`src/rtl/regbank_port_ctrl.sv`:
```
// Initiator-side controller for a 16-entry register bank: sequences operand reads,
// queues write-backs, tracks pending writers for RAW/WAW stalls and owns the PC.
module regbank_port_ctrl #(
    parameter int unsigned    BUS      = 32,
    parameter int unsigned    DIR      = 4,
    parameter int unsigned    WB_DEPTH = 4,
    parameter logic [BUS-1:0] PC_RESET = '0
) (
    input  logic           clk,
    input  logic           rst_n,
    // decode-side fetch request
    input  logic           in_valid,
    output logic           in_ready,
    input  logic [DIR-1:0] in_rs,
    input  logic [DIR-1:0] in_rx,
    input  logic [DIR-1:0] in_rk,
    input  logic [DIR-1:0] in_rd,
    input  logic           in_wr,
    // execute-side operands
    output logic           out_valid,
    input  logic           out_ready,
    output logic [BUS-1:0] out_rsd,
    output logic [BUS-1:0] out_rxd,
    output logic [BUS-1:0] out_rkd,
    // execute write-back
    input  logic           wb_valid,
    output logic           wb_ready,
    input  logic [DIR-1:0] wb_rd,
    input  logic [BUS-1:0] wb_data,
    // program counter
    input  logic           pc_we,
    input  logic [BUS-1:0] pc_next,
    output logic [BUS-1:0] pc_cur,
    // register bank
    output logic [DIR-1:0] RS,
    output logic [DIR-1:0] RX,
    output logic [DIR-1:0] RK,
    output logic [DIR-1:0] RD,
    output logic [BUS-1:0] WB,
    output logic [BUS-1:0] PCi,
    output logic           WE,
    output logic           RE,
    input  logic [BUS-1:0] RSd,
    input  logic [BUS-1:0] RXd,
    input  logic [BUS-1:0] RKd,
    input  logic [BUS-1:0] PCo
);

    localparam int unsigned NREG   = 1 << DIR;
    localparam int unsigned PC_IDX = NREG - 1;
    localparam int unsigned PTR_W  = $clog2(WB_DEPTH);
    localparam int unsigned CNT_W  = PTR_W + 1;

    typedef struct packed {
        logic [DIR-1:0] rd;
        logic [BUS-1:0] data;
    } wb_entry_t;

    typedef struct packed {
        logic [BUS-1:0] rsd;
        logic [BUS-1:0] rxd;
        logic [BUS-1:0] rkd;
    } operands_t;

    logic             capture;
    logic [2:0]       reads_used;
    logic             hazard;
    logic             accept;
    logic             out_pop;
    operands_t        bank_ops;
    operands_t        head;
    operands_t        skid;
    logic             skid_valid;
    logic [NREG-1:0]  pending;
    logic [NREG-1:0]  pending_set;
    logic [NREG-1:0]  pending_clr;
    wb_entry_t        fifo_mem [WB_DEPTH];
    logic [PTR_W-1:0] wr_ptr;
    logic [PTR_W-1:0] rd_ptr;
    logic [CNT_W-1:0] wb_count;
    logic [CNT_W-1:0] wb_count_next;
    logic             wb_push;
    logic             wb_pop;
    wb_entry_t        wb_head;
    logic             head_is_pc;

    // Two read credits shared by the RE stage, the capture stage and the skid buffer.
    assign reads_used = 3'(RE) + 3'(capture) + 3'(out_valid) + 3'(skid_valid);
    assign hazard     = pending[in_rs] | pending[in_rx] | pending[in_rk] | (in_wr & pending[in_rd]);
    assign in_ready   = (reads_used < 3'd2) && !hazard;
    assign accept     = in_valid && in_ready;
    assign out_pop    = out_valid && out_ready;
    assign bank_ops   = '{rsd: RSd, rxd: RXd, rkd: RKd};

    assign out_rsd = head.rsd;
    assign out_rxd = head.rxd;
    assign out_rkd = head.rkd;
    assign pc_cur  = PCo;

    // Read issue: latch indices and strobe RE once per accepted request.
    always_ff @(posedge clk or negedge rst_n) begin
        if (!rst_n) begin
            RE      <= 1'b0;
            RS      <= '0;
            RX      <= '0;
            RK      <= '0;
            capture <= 1'b0;
        end else begin
            RE      <= accept;
            capture <= RE;
            if (accept) begin
                RS <= in_rs;
                RX <= in_rx;
                RK <= in_rk;
            end
        end
    end

    // Two-entry output skid buffer; head drives the operand outputs directly.
    always_ff @(posedge clk or negedge rst_n) begin
        if (!rst_n) begin
            out_valid  <= 1'b0;
            skid_valid <= 1'b0;
            head       <= '0;
            skid       <= '0;
        end else if (out_pop) begin
            if (skid_valid) begin
                head <= skid;
                if (capture) begin
                    skid <= bank_ops;
                end else begin
                    skid_valid <= 1'b0;
                end
            end else if (capture) begin
                head <= bank_ops;
            end else begin
                out_valid <= 1'b0;
            end
        end else if (capture) begin
            if (!out_valid) begin
                head      <= bank_ops;
                out_valid <= 1'b1;
            end else begin
                skid       <= bank_ops;
                skid_valid <= 1'b1;
            end
        end
    end

    // Write-back FIFO; the head is drained every cycle it is non-empty.
    assign wb_ready   = (wb_count != CNT_W'(WB_DEPTH));
    assign wb_push    = wb_valid && wb_ready;
    assign wb_pop     = (wb_count != '0);
    assign wb_head    = fifo_mem[rd_ptr];
    assign head_is_pc = (wb_head.rd == DIR'(PC_IDX));

    always_comb begin
        wb_count_next = wb_count;
        if (wb_push && !wb_pop) begin
            wb_count_next = wb_count + CNT_W'(1);
        end else if (!wb_push && wb_pop) begin
            wb_count_next = wb_count - CNT_W'(1);
        end
    end

    always_ff @(posedge clk) begin
        if (wb_push) begin
            fifo_mem[wr_ptr] <= '{rd: wb_rd, data: wb_data};
        end
    end

    always_ff @(posedge clk or negedge rst_n) begin
        if (!rst_n) begin
            wr_ptr   <= '0;
            rd_ptr   <= '0;
            wb_count <= '0;
        end else begin
            wb_count <= wb_count_next;
            if (wb_push) begin
                wr_ptr <= wr_ptr + PTR_W'(1);
            end
            if (wb_pop) begin
                rd_ptr <= rd_ptr + PTR_W'(1);
            end
        end
    end

    // Bank write port: PC-targeted write-backs never reach the bank.
    always_ff @(posedge clk or negedge rst_n) begin
        if (!rst_n) begin
            WE <= 1'b0;
            RD <= '0;
            WB <= '0;
        end else begin
            WE <= wb_pop && !head_is_pc;
            if (wb_pop && !head_is_pc) begin
                RD <= wb_head.rd;
                WB <= wb_head.data;
            end
        end
    end

    // Scoreboard: a new writer set on the same edge as a retiring write wins.
    always_comb begin
        pending_set = '0;
        pending_clr = '0;
        if (accept && in_wr && (in_rd != DIR'(PC_IDX))) begin
            pending_set = NREG'(1) << in_rd;
        end
        if (wb_pop) begin
            pending_clr = NREG'(1) << wb_head.rd;
        end
    end

    always_ff @(posedge clk or negedge rst_n) begin
        if (!rst_n) begin
            pending <= '0;
        end else begin
            pending <= (pending & ~pending_clr) | pending_set;
        end
    end

    // PC register, rewritten into bank entry 15 every negedge through PCi.
    always_ff @(posedge clk or negedge rst_n) begin
        if (!rst_n) begin
            PCi <= PC_RESET;
        end else if (pc_we) begin
            PCi <= pc_next;
        end else if (wb_pop && head_is_pc) begin
            PCi <= wb_head.data;
        end
    end

    // A captured read must always find a free slot in the skid buffer.
    assert property (@(posedge clk) disable iff (!rst_n)
        (capture && !out_pop) |-> !(out_valid && skid_valid));

    assert property (@(posedge clk) disable iff (!rst_n)
        WE |-> (RD != DIR'(PC_IDX)));

endmodule

```
`config.mk`:
```
export PLATFORM = ihp-sg13g2
export DESIGN_NAME = regbank_port_ctrl
export DESIGN_NICKNAME = d
export VERILOG_FILES = /design/src/rtl/regbank_port_ctrl.sv
export SDC_FILE = /design/constraint.sdc
export NUM_CORES = 1
export LEC_CHECK = 0
export BUFFER_PORTS_ARGS = -buffer_cell sg13g2_buf_2
export CAP_MARGIN = 20
export CORE_UTILIZATION = 55
export CTS_CLUSTER_DIAMETER = 100
export DETAILED_ROUTE_END_ITERATION = 10
export PLACE_DENSITY = 0.9
export SYNTH_ARGS = -nofsm -noshare
export SYNTH_HDL_FRONTEND = slang
export SYNTH_SLANG_ARGS = --single-unit
```
`constraint.sdc`:
```
create_clock -name clk -period 2.65 [get_ports clk]
set_input_delay 0.1325 -clock clk [delete_from_list [all_inputs] [get_ports clk]]
set_output_delay 0.1325 -clock clk [all_outputs]
set_load 0.005 [all_outputs]
```
# After elaboration in Yosys (flattened, before gate mapping)
# Memory sizes are Yosys's and may differ from the RTL's.
# Index checks and enable logic that the tools add are counted.
[word_totals]
ram_bits = 144
output_inout_bits = 213
mem_count = 1
elab_cells = 109
register_bits = 300
[mem_list]
columns = ["memory", "words", "word_bits", "rd", "rd_clocked_by_memory_dff", "write_ports", "line_no", "rtl"]
rows = [
  ["fifo_mem", 4, 36, 1, 0, 1, "77", "wb_entry_t fifo_mem [WB_DEPTH];"],
]
[classes]
n_mux = 34
eq_ne = 8
n_reduce_logical = 24
add_sub_neg = 7
shift = 2
n_bitwise = 7
magnitude_cmp = 5
[op_table]
columns = ["cell", "n"]
rows = [
  ["$mux W96", 9],
  ["$mux W32", 2],
  ["$mux W16", 2],
  ["$shl A1 B4 Y16 const A", 2],
  ["$lt A4 B5 Y1 const B", 4],
  ["$and A16 B16 Y16", 1],
  ["$bmux W1 S4", 4],
  ["$not A16 Y16", 1],
  ["$or A16 B16 Y16", 1],
  ["$mux W1", 15],
  ["$logic_and A1 B1 Y1", 10],
  ["$reduce_bool A2 Y1", 5],
  ["$mux W3", 2],
  ["$ne A2 B2 Y1 const B", 3],
  ["$reduce_and A3 Y1", 2],
  ["$add A2 B1 Y2 const B", 2],
  ["$eq A4 B4 Y1 const B", 1],
  ["$logic_not A1 Y1", 4],
  ["$ne A2 B1 Y1 const B", 2],
  ["$ne A4 B4 Y1 const B", 1],
  ["$reduce_and A4 Y1", 1],
  ["$add A2 B1 Y3", 1],
  ["$add A3 B1 Y3", 1],
  ["$add A3 B1 Y3 const B", 1],
  ["8 further kinds", 10],
]

# Logic depth before layout (Yosys ltp)
# Gate-level depths: netlist of the first run.
[logic_depth]
depth_word = 12
depth_mapped = 11
ltp_nobuf = 6

# Least setup slack after synthesis of the first run
# Ideal clock, no wire load.
[synth_path]
kind = "reg2reg"
start = "register pending[5]"
end = "register RS[2]"
t_arrival_ns = 1.250
path_buffers = 3
period_less_slack_ns = 1.373
stages_incl_launch_ff = 10
slack_ns = 1.277
setup_ns = 0.122
cell_sequence = "dfrbpq_1 -> buf_2 -> mux4_1 -> mux2_1 -> a221oi_1 -> nand3b_1 -> nor3_2 -> buf_8 -> buf_16 -> mux2_1"
[synth_via]
elab_chain_cells = 8
elab_cells_between_ends = 15
cone_classes = "8 x mux; 4 x bitwise; 3 x reduce/logical"
[synth_rtl]
columns = ["item", "line_no", "rtl"]
rows = [
  ["start, declared", "74", "logic [NREG-1:0] pending;"],
  ["start signal, assigned", "219", "pending <= (pending & ~pending_clr) | pending_set;"],
  ["$bmux W1 S4", "89", "assign hazard = pending[in_rs] | pending[in_rx] | pending[in_rk] | (in_wr & pending[in_rd]);"],
  ["$mux W1 (implied by the code)", "89", ""],
  ["$or A1 B1 Y1 (2 in series)", "89", ""],
  ["$or A1 B1 Y1 *", "89", ""],
  ["$logic_not A1 Y1 *", "90", "assign in_ready = (reads_used < 3'd2) && !hazard;"],
  ["$logic_and A1 B1 Y1 *", "90", ""],
  ["$logic_and A1 B1 Y1 *", "91", "assign accept = in_valid && in_ready;"],
  ["named net accept", "68", "logic accept;"],
  ["end signal, assigned", "112", "RS <= in_rs;"],
  ["end, declared", "35", "output logic [DIR-1:0] RS,"],
]
# Mark *: on every way through the listed nets, which the timed path passes. The rest lies on a longest branch. The select of a mux whose other input is x is not followed.
# A chain may end at the register's enable or synchronous reset.

# Worst setup path in the final report of the first run
[layout_path]
start = "register rd_ptr[0]"
end = "register PCi[14]"
[layout_via]
elab_chain_cells = 4
elab_cells_between_ends = 6
cone_classes = "1 x eq/ne; 2 x mux; 2 x reduce/logical; 1 x memory"
[layout_rtl]
columns = ["item", "line_no", "rtl"]
rows = [
  ["start, declared", "79", "logic [PTR_W-1:0] rd_ptr;"],
  ["start signal, assigned", "183", "rd_ptr <= rd_ptr + PTR_W'(1);"],
  ["$mem_v2 Z4 W36 *", "--", ""],
  ["$eq A4 B4 Y1", "155", "assign head_is_pc = (wb_head.rd == DIR'(PC_IDX));"],
  ["$logic_and A1 B1 Y1", "229", "end else if (wb_pop && head_is_pc) begin"],
  ["$reduce_bool A2 Y1 (no source line)", "--", ""],
  ["end signal, assigned", "228", "PCi <= pc_next;"],
  ["end signal, assigned", "230", "PCi <= wb_head.data;"],
  ["end, declared", "40", "output logic [BUS-1:0] PCi,"],
]
# Every way passes the cells marked *; elsewhere a longest branch is shown, timed or not. The select of a mux whose other input is x is not followed.

==> metrics, run 1 <==
Main synth FF type=dfrbpq_1; cell taking the most area after synthesis=dfrbpq_1; pins over their fanout limit=1; critical path startpoint=rd_ptr[0]; post-synth top area share=0.590; GRT Total Usage=0.128; hold crit path type=in -> reg; Pwr Total=28,200 µW; row cnt=68; routed via count=14,600; power density cells=594 mW/mm²; Min Hold Slack=0.0322 ns; syn_area_per_cell=26.3 µm²; Post-Syn Area=0.0369 mm²; cell with the most instances after synthesis=mux2_1; RSZ-0062 raised after global routing=false; GRT overflow=0; CTS Buffer Depth=3; min-delay src=in_wr; CTS tree=done; top routing layer in use=Metal5; critical path arrival=2.80 ns; Metal4 Wirelength=3670 µm; Critical R2R Launch=rd_ptr[0]; Taps Inserted=0; root buf cell=buf_8; nets@finish=2,406; fin. max-slew vios=0; Starting Density=0.555; top post-synthesis cells by area=dfrbpq_1, mux2_1, mux4_1; distinct cell type count after synthesis=32; Die ar.=0.0864 mm²; Finished Core Util=0.713; n_diodes=0; post-synthesis sequential area ratio=0.590; Die W=294 µm; relative slew slack=0.767; CP required=2.93 ns; Metal2 WL=45,000 µm; Synth Instances=1,405; CP max FO=8; NetSw=6320 µW; # H-tree levels=4; largest net degree at the start of global routing=17; routability cong.=0.552; Setup crit end kind=flip-flop; number of gates resized after cts=0; post-route ant nets=0; sequential fraction of design power=0.523; drc violations=0; Vias/cell=6.67; Layout Skew=0.00766 ns; yosys synthesis warning count=1; Max-cap violations=0; Final Setup Violations=0; Iter 0 DRT Violations=1,042; peak supply drop=12.6 mV; vias in the first global route=15,200; clock latency at the later pin of the worst-skew pair=0.40 ns; Worst Hold Depth=5; area delta synth->final=28.6%; fmax=397 MHz; Detailed Route WL=87,000 µm; Comb pwr share=0.240; share of cells above drive strength 1=0.234; Final Hold Vio Count=0; Commonest cells post-synth=mux2_1, dfrbpq_1, buf_1; Clock Power Share=0.237; clock slew at reported path FFs=0.02 ns; CTS Buf Count=74; Critical Path Start Type=flip-flop; fin crit share=0.951; Worst-Margin Slew=0.584 ns; Metal3 wire len=38,300 µm; static leakage=1.71 µW; status=complete, but fails checks; switching share of power=0.225; post-layout minimum cycle time=2.52 ns; Internal=21,800 µW; worst-case reg-to-reg path depth=7; Clock Sinks=444; total negative slack=0 ns; core box area=0.0665 mm²; Setup CP Type=reg -> reg; first-pass GRT wire length=127,000 µm; violations in the final reports=fanout limit; HPWL Detailed=56,500 µm; total I/O pin count=432; initial antenna violation count=0; Synth Register Bits=444; wire per inst=39.6 µm; Initial DRT Pass Iterations=4; IO Port Bufs=367; Die H=294 µm
-- cell usage in the layout (no fill, tap or decap), types with 10 or more instances in the layout --
master and count:
mux2_1 483, dfrbpq_1 444, buf_2 377, dlygate4sd3_1 187, buf_1 153, tiehi 144
buf_16 82, o21ai_1 69, nand2_1 57, mux4_1 51, a21oi_2 29, nor2b_2 20
nor2b_1 17, inv_1 13, nand4_1 10
-- path summary, 6_finish.rpt --
kind                          endpoint  slack [ns]
max in group asynchronous  out_rkd[23]        1.64
min                        pending[14]        0.03
min in group asynchronous   out_rsd[2]        0.23
min reg2reg                    capture        0.23
max                            PCi[14]        0.13
max reg2reg                    PCi[14]        0.13
-- layout make-up --
type | instances | area [µm²]
clock buffers | 83 | 3740
fillers | 2318 | 19100
multi-input cells | 792 | 13200
inverters | 13 | 70.8
tie cells | 144 | 1050
repair buffers | 718 | 7600
flip-flops and latches | 444 | 21800
-- critical path: stages, from the launching register on --
cell           delay (ns)
dfrbpq_1             0.35
buf_1                0.32
buf_1                0.39
buf_1                0.43
mux4_1               0.36
a21oi_2              0.09
o21ai_1              0.07
dlygate4sd3_1        0.39
-- power groups by stage --
stage / Combinational (µW) / Clock [µW] / Sequential (µW)
6_report: 6770 / 6680 / 14700
5_1_grt: 7190 / 6920 / 14900
4_1_cts: 6590 / 6630 / 14600
3_5_place_dp: 6290 / 0 / 14600
3_3_place_gp: 6130 / 0 / 14500
2_1_floorplan: 4710 / 0 / 14000
-- timing repair --
| action | in CTS | in global routing |
|---|---|---|
| endpoints found under the hold margin | 329 | 0 |
| hold buffers | 187 | 0 |
| setup buffers | 0 | 0 |
-- routing by layer --
metal / GRT usage / up-vias
Metal4: 0.00637 / 4
Metal3: 0.199 / 568
Metal2: 0.317 / 7242
Metal1: - / 6824
Metal5: 0 / -
-- through the flow --
stage	setup slack [ns]	std cells	area [µm²]
finish	0.130	2194	47400
global placement	0.570	1924	40600
global route	0.0239	2194	47400
CTS	0.144	2194	47400
floorplan	1.28	1548	37900
detailed placement	0.537	1924	40600
-- cells by family (layout without fill, tap and decap cells) --
kind of cell           Yosys count  after routing  share of synthesized area
AND/OR/NAND/NOR                146            146                     0.0359
flip-flops                     444            444                      0.590
XOR/XNOR                         4              4                    0.00157
other                            1            144                   0.000197
multiplexers                   534            534                      0.290
buffers and inverters          168            814                     0.0513
AO/OA/AOI/OAI                  108            108                     0.0311
-- registers in the layout, indices dropped and copies added (netlist names) --
signal	count
PCi	32
RD	4
RE	1
RK	4
RS	4
RX	4
WB	32
WE	1
capture	1
fifo_mem	144
out_rkd	32
out_rsd	32
out_rxd	32
out_valid	1
pending	16
rd_ptr	2
skid	96
skid_valid	1
wb_count	3
wr_ptr	2
Note: power is estimated with default switching activity, not from simulation.
==> run 2: changes to the inputs <==
==> constraint.sdc (replaced) <==
create_clock -name clk -period 3.12 [get_ports clk]
set_input_delay 0.156 -clock clk [delete_from_list [all_inputs] [get_ports clk]]
set_output_delay 0.156 -clock clk [all_outputs]
set_load 0.005 [all_outputs]
==> metrics, run 2 (synthesized netlist as in run 1, its figures left out) <==
status=finished clean; Clock Sinks=444 (unchanged); root buf cell=buf_8; CP required=3.33 ns (+0.40 ns); RSZ-0062 raised after global routing=false; row cnt=68 (unchanged); hold_buf cts=110 (-41%); Die ar.=0.0864 mm² (unchanged); nets@finish=2,337 (-2.9%); Vias/cell=6.69 (+0.28%); core box area=0.0665 mm² (unchanged); first-pass GRT wire length=118,000 µm (-6.9%); Die H=294 µm (unchanged); initial antenna violation count=0 (unchanged); # H-tree levels=3 (-1); CTS tree=done; share of cells above drive strength 1=0.233 (-0.000581); total negative slack=0 ns (unchanged); drc violations=0 (unchanged); Max-cap violations=0 (unchanged); min-delay src=RXd[14]; Min Hold Slack=0.0323 ns (+0.00000850 ns); pins over their fanout limit=0 (-1); Worst-Margin Slew=0.721 ns (+0.137 ns); vias in the first global route=14,600 (-4.2%); critical path startpoint=rd_ptr[0]; Metal2 WL=44,500 µm (-1.1%); fin crit share=0.735 (-0.216); Layout Skew=0.0122 ns (+0.00457 ns); FILL cells=2,522 (+8.8%); CTS Buf Count=65 (-12%); Starting Density=0.555 (unchanged); Detailed Route WL=85,000 µm (-2.3%); peak supply drop=5.65 mV (-55%); Initial DRT Pass Iterations=5 (+1); most flop-heavy register=fifo_mem; Setup CP Type=reg -> reg; HPWL Detailed=56,100 µm (-0.78%); Die W=294 µm (unchanged); critical path arrival=2.50 ns (-0.30 ns); clock slew at reported path FFs=0.03 ns (about the same); Final Setup Violations=0 (unchanged); clock latency at the later pin of the worst-skew pair=0.36 ns (-0.04 ns); Crit-path slowest cell=mux4_1; critical path's top delay family=buffers and inverters; area delta synth->final=23.5%; fmax=436 MHz (+9.9%); Taps Inserted=0 (unchanged); post-route insts no fill=2,118 (-3.5%); hold crit path type=in -> reg; total I/O pin count=432 (unchanged); power density cells=497 mW/mm² (-16%); largest net degree at the start of global routing=9 (-8); Metal4 Wirelength=3460 µm (-5.7%); largest registers=fifo_mem: 144 flops, skid: 96 flops; Critical R2R Launch=rd_ptr[0]; CTS Buffer Depth=3 (unchanged); Placed Cells=1,914 (-0.52%); max FFs per register=144 (unchanged); routed via count=14,200 (-3.2%); Post-CTS Setup Inserts=0 (unchanged); routability cong.=0.561 (+1.6%); Critical Path Start Type=flip-flop; wire per inst=40.1 µm (+1.2%); post-layout minimum cycle time=2.29 ns (-0.227 ns); CP max FO=8 (unchanged); GRT Total Usage=0.118 (-0.00974); CP peak stage delay=0.34 ns (-0.09 ns); Metal3 wire len=37,000 µm (-3.6%); relative slew slack=0.712 (-0.0546); crit path cell chain=buf_1 -> mux4_1 -> nand3_1 -> nor2_2 -> buf_1 -> buf_1 -> a21oi_1 -> o21ai_1; most frequent cells in the layout=mux2_1, dfrbpq_1, buf_2; number of gates resized after cts=0 (unchanged); IO Port Bufs=367 (unchanged); Crit path top cell by count=buf_1; Setup crit end kind=flip-flop; Iter 0 DRT Violations=859 (-18%); WP buf/inv=3 (-1); fin. max-slew vios=0 (unchanged); Final Hold Vio Count=0 (unchanged); most common cell after layout, fill and taps aside=mux2_1; post-route ant nets=0 (unchanged); n_diodes=0 (unchanged); GRT overflow=0 (unchanged); static leakage=1.77 µW (+3.4%)
[run 2: changes by cell type in the layout (fill, tap and decap cells not counted), sizes merged]
cell / previous run / this run
inv: 13 / 15
buf: 614 / 586
dlygate4sd3: 187 / 137
[run 2: metal layers]
metal	vias to the layer above	track usage	part of all wire
Metal2	7025	0.290	0.52
Metal1	6679	-	-
Metal5	-	0	0.00089
Metal3	458	0.188	0.43
Metal4	8	0.00345	0.041
[run 2: metrics by stage]
step	power [µW]	utilization	setup slack (ns)	area (µm²)
after global routing	23400	0.685	0.711	45600
after floorplan	15900	-	1.74	37900
after CTS	22300	0.679	0.870	45100
after global placement	17500	0.610	0.978	40600
final	22600	0.685	0.827	45600
after detailed placement	17700	0.610	0.874	40600
[run 2: final timing paths]
kind,to,slack [ns],depth (start not counted)
worst min-delay path,skid[46],0.03,2
worst min register to register,capture,0.27,0
worst max register to register,PCi[1],0.83,8
min in group asynchronous,out_rsd[3],0.27,2
worst max-delay path,PCi[1],0.83,8
max in group asynchronous,PCi[17],1.98,5
[run 2: layout make-up]
type | instances | area, µm² | area share
flip-flops and latches | 444 | 21800 | 0.477
multi-input cells | 792 | 13200 | 0.290
repair buffers | 658 | 6700 | 0.147
clock buffers | 65 | 2750 | 0.0604
tie cells | 144 | 1050 | 0.0229
inverters | 13 | 70.8 | 0.00155
clock inverters | 2 | 14.5 | 0.000319
[run 2: where the power goes]
part / total (µW) / switching (µW) / internal (µW)
combinational: 5670 / 2330 / 3340
sequential: 12500 / 1190 / 11300
clock: 4450 / 1650 / 2800
total: 22600 / 5170 / 17500
[run 2: worst reg2reg max path: cells and delay by family (launching register included)]
kind	cells	stage delay (ns)
buffers and inverters	3	0.77
AND/OR/NAND/NOR	2	0.55
multiplexers	1	0.34
AO/OA/AOI/OAI	2	0.25
flip-flops	1	0.24
==> run 3: changes to the inputs <==
--- a/config.mk
+++ b/config.mk
@@ -7,10 +7,10 @@
 export LEC_CHECK = 0
 export BUFFER_PORTS_ARGS = -buffer_cell sg13g2_buf_2
 export CAP_MARGIN = 20
-export CORE_UTILIZATION = 55
+export CORE_UTILIZATION = 50
 export CTS_CLUSTER_DIAMETER = 100
 export DETAILED_ROUTE_END_ITERATION = 10
-export PLACE_DENSITY = 0.9
+export PLACE_DENSITY = 0.86
 export SYNTH_ARGS = -nofsm -noshare
 export SYNTH_HDL_FRONTEND = slang
 export SYNTH_SLANG_ARGS = --single-unit
==> constraint.sdc (replaced) <==
create_clock -name clk -period 2 [get_ports clk]
set_input_delay 0.1 -clock clk [delete_from_list [all_inputs] [get_ports clk]]
set_output_delay 0.1 -clock clk [all_outputs]
set_load 0.005 [all_outputs]
==> metrics, run 3 (synthesized netlist as in run 1, its figures left out) <==
status=finished clean; post-route cell area=0.0467 mm² (+2.4%); most flop-heavy register=fifo_mem; NetSw=7880 µW (+52%); area of the multi-input gates=0.0132 mm² (about the same); vias in the first global route=14,800 (+1.7%); Seq. cell area=0.0218 mm² (unchanged); Initial DRT Pass Iterations=5 (unchanged); Worst-Margin Slew=0.519 ns (-0.202 ns); most frequent cells in the layout=mux2_1, dfrbpq_1, buf_2; reg2reg end=RX[3]; switching share of power=0.223 (-0.00524); share of cells above drive strength 1=0.236 (+0.00283); routed via count=14,100 (-0.61%); Starting Density=0.507 (-0.0479); largest net degree at the start of global routing=9 (unchanged); max FFs per register=144 (unchanged); critical path startpoint=in_rx[0]; Placed Area=0.0409 mm² (+0.83%); power density cells=757 mW/mm² (+52%); Internal=27,400 µW (+57%); Final Hold Vio Count=0 (unchanged); post-layout minimum cycle time=1.90 ns; drc violations=0 (unchanged); worst-case reg-to-reg path depth=8 (unchanged); Critical R2R Launch=pending[7]; Final Setup Violations=0 (unchanged); n_diodes=0 (unchanged); clock slew at reported path FFs=0.03 ns (about the same); Critical Path Start Type=primary input; GRT Total Usage=0.112 (-0.00577); RSZ-0062 raised after global routing=false; CP Capture Point=RX[3]; sequential fraction of design power=0.550 (-0.003); nets@finish=2,409 (+3.1%); core box area=0.0728 mm² (+9.4%); CTS Buf Count=65 (unchanged); Die W=307 µm (+4.3%); row cnt=71 (+4.4%); critical path arrival=2.12 ns (-0.38 ns); initial antenna violation count=0 (unchanged); Max-cap violations=0 (unchanged); IO Port Bufs=367 (unchanged); Die ar.=0.0940 mm² (+8.8%); total negative slack=0 ns (unchanged); largest registers=fifo_mem: 144 flops, skid: 96 flops; CP max FO=8 (unchanged); relative slew slack=0.793 (+0.0804); most common cell after layout, fill and taps aside=mux2_1; first-pass GRT wire length=122,000 µm (+3.4%); fin. max-slew vios=0 (unchanged); clock latency at the later pin of the worst-skew pair=0.35 ns (about the same); fin crit share=0.949; GRT overflow=0 (unchanged); pins over their fanout limit=0 (unchanged); Comb pwr share=0.254 (+0.003); Taps Inserted=0 (unchanged); area delta synth->final=26.5%; HPWL Detailed=57,300 µm (+2.1%); static leakage=2.10 µW (+19%); CTS Buffer Depth=3 (unchanged); Clock Sinks=444 (unchanged); wire per inst=37.9 µm (-5.4%); post-route ant nets=0 (unchanged); Vias/cell=6.43 (-3.9%); routability cong.=0.540 (-3.7%); Clock Power Share=0.196 (about the same); Iter 0 DRT Violations=851 (-0.93%); CP required=2.22 ns (-1.11 ns); Detailed Route WL=83,100 µm (-2.2%); hold crit path type=in -> async; Setup crit end kind=flip-flop; CTS tree=done; total I/O pin count=432 (unchanged); root buf cell=buf_8; FILL cells=2,970 (+18%); fmax=527 MHz; peak supply drop=10.2 mV (+80%); Layout Skew=0.00803 ns (-0.00421 ns); flop-to-flop setup slack=0.18 ns (-0.65 ns); Setup CP Type=in -> reg; Die H=307 µm (+4.3%); # H-tree levels=3 (unchanged)
run 3: cell count changes in the layout (fill, tap and decap cells not counted):
cell,previous run,this run
buf_1,146,151
inv_1,13,14
or2_2,0,1
inv_2,2,0
buf_2,375,388
buf_4,0,5
buf_8,9,15
dlygate4sd3_1,137,181
or2_1,5,4
run 3: routing by layer:
layer,GRT usage,wire [µm],vias to the layer above
Metal5,0,38,-
Metal4,0.00533,2950,5
Metal3,0.176,36800,408
Metal2,0.277,43300,6842
Metal1,-,-,6829
run 3: repair_timing:
action                                 4_1_cts  5_1_grt
endpoints found under the hold margin      292        0
setup endpoints to repair                    0        1
resized for setup                            0        1
setup buffers                                0        1
hold buffers                               181        0
run 3: worst max-delay path, cell delays in order:
cell and delay (ns):
dlygate4sd3_1 0.35, buf_2 0.15, mux4_1 0.25, mux2_1 0.12
a221oi_1 0.15, nand3b_1 0.14, buf_1 0.10, nor3_2 0.24
buf_1 0.28, mux2_1 0.22
run 3: metrics by stage:
stage          hold slack (ns)  power [µW]  instances  setup slack [ns]   util
6_report                0.0611       35300       2190             0.102  0.641
5_1_grt                0.00816       36600       2190            0.0144  0.641
4_1_cts                 0.0203       35000       2189            0.0758  0.641
3_5_place_dp             0.200       27800       1941             0.231  0.562
3_3_place_gp             0.200       27500       1941             0.320  0.562
2_1_floorplan            0.196       24800       1548             0.627      -
run 3: worst min path at each step:
stage            start     endpoint  slack, ns  depth (start not counted)
5_1_grt          rst_n  out_rsd[28]      0.008                          1
3_5_place_dp   PCo[16]   pc_cur[16]       0.20                          0
6_report         rst_n  out_rsd[28]       0.06                          1
2_1_floorplan    rst_n       PCi[0]       0.20                          0
3_3_place_gp   PCo[16]   pc_cur[16]       0.20                          0
4_1_cts          rst_n  out_rxd[23]       0.02                          1
run 3: area by class of cell:
| class | count | area share |
|---|---|---|
| Tie cell | 144 | 0.0224 |
| Inverter | 13 | 0.00152 |
| Multi-Input combinational cell | 792 | 0.284 |
| Sequential cell | 444 | 0.466 |
| Timing Repair Buffer | 730 | 0.166 |
| Clock buffer | 66 | 0.0595 |
| Clock inverter | 1 | 0.000117 |
run 3: power by group through the flow:
stage / registers [µW] / logic [µW] / clock network [µW]
after CTS: 19300 / 8770 / 6890
after global placement: 19200 / 8260 / 0
after floorplan: 18600 / 6240 / 0
final: 19400 / 8980 / 6930
after detailed placement: 19400 / 8470 / 0
after global routing: 19700 / 9590 / 7270
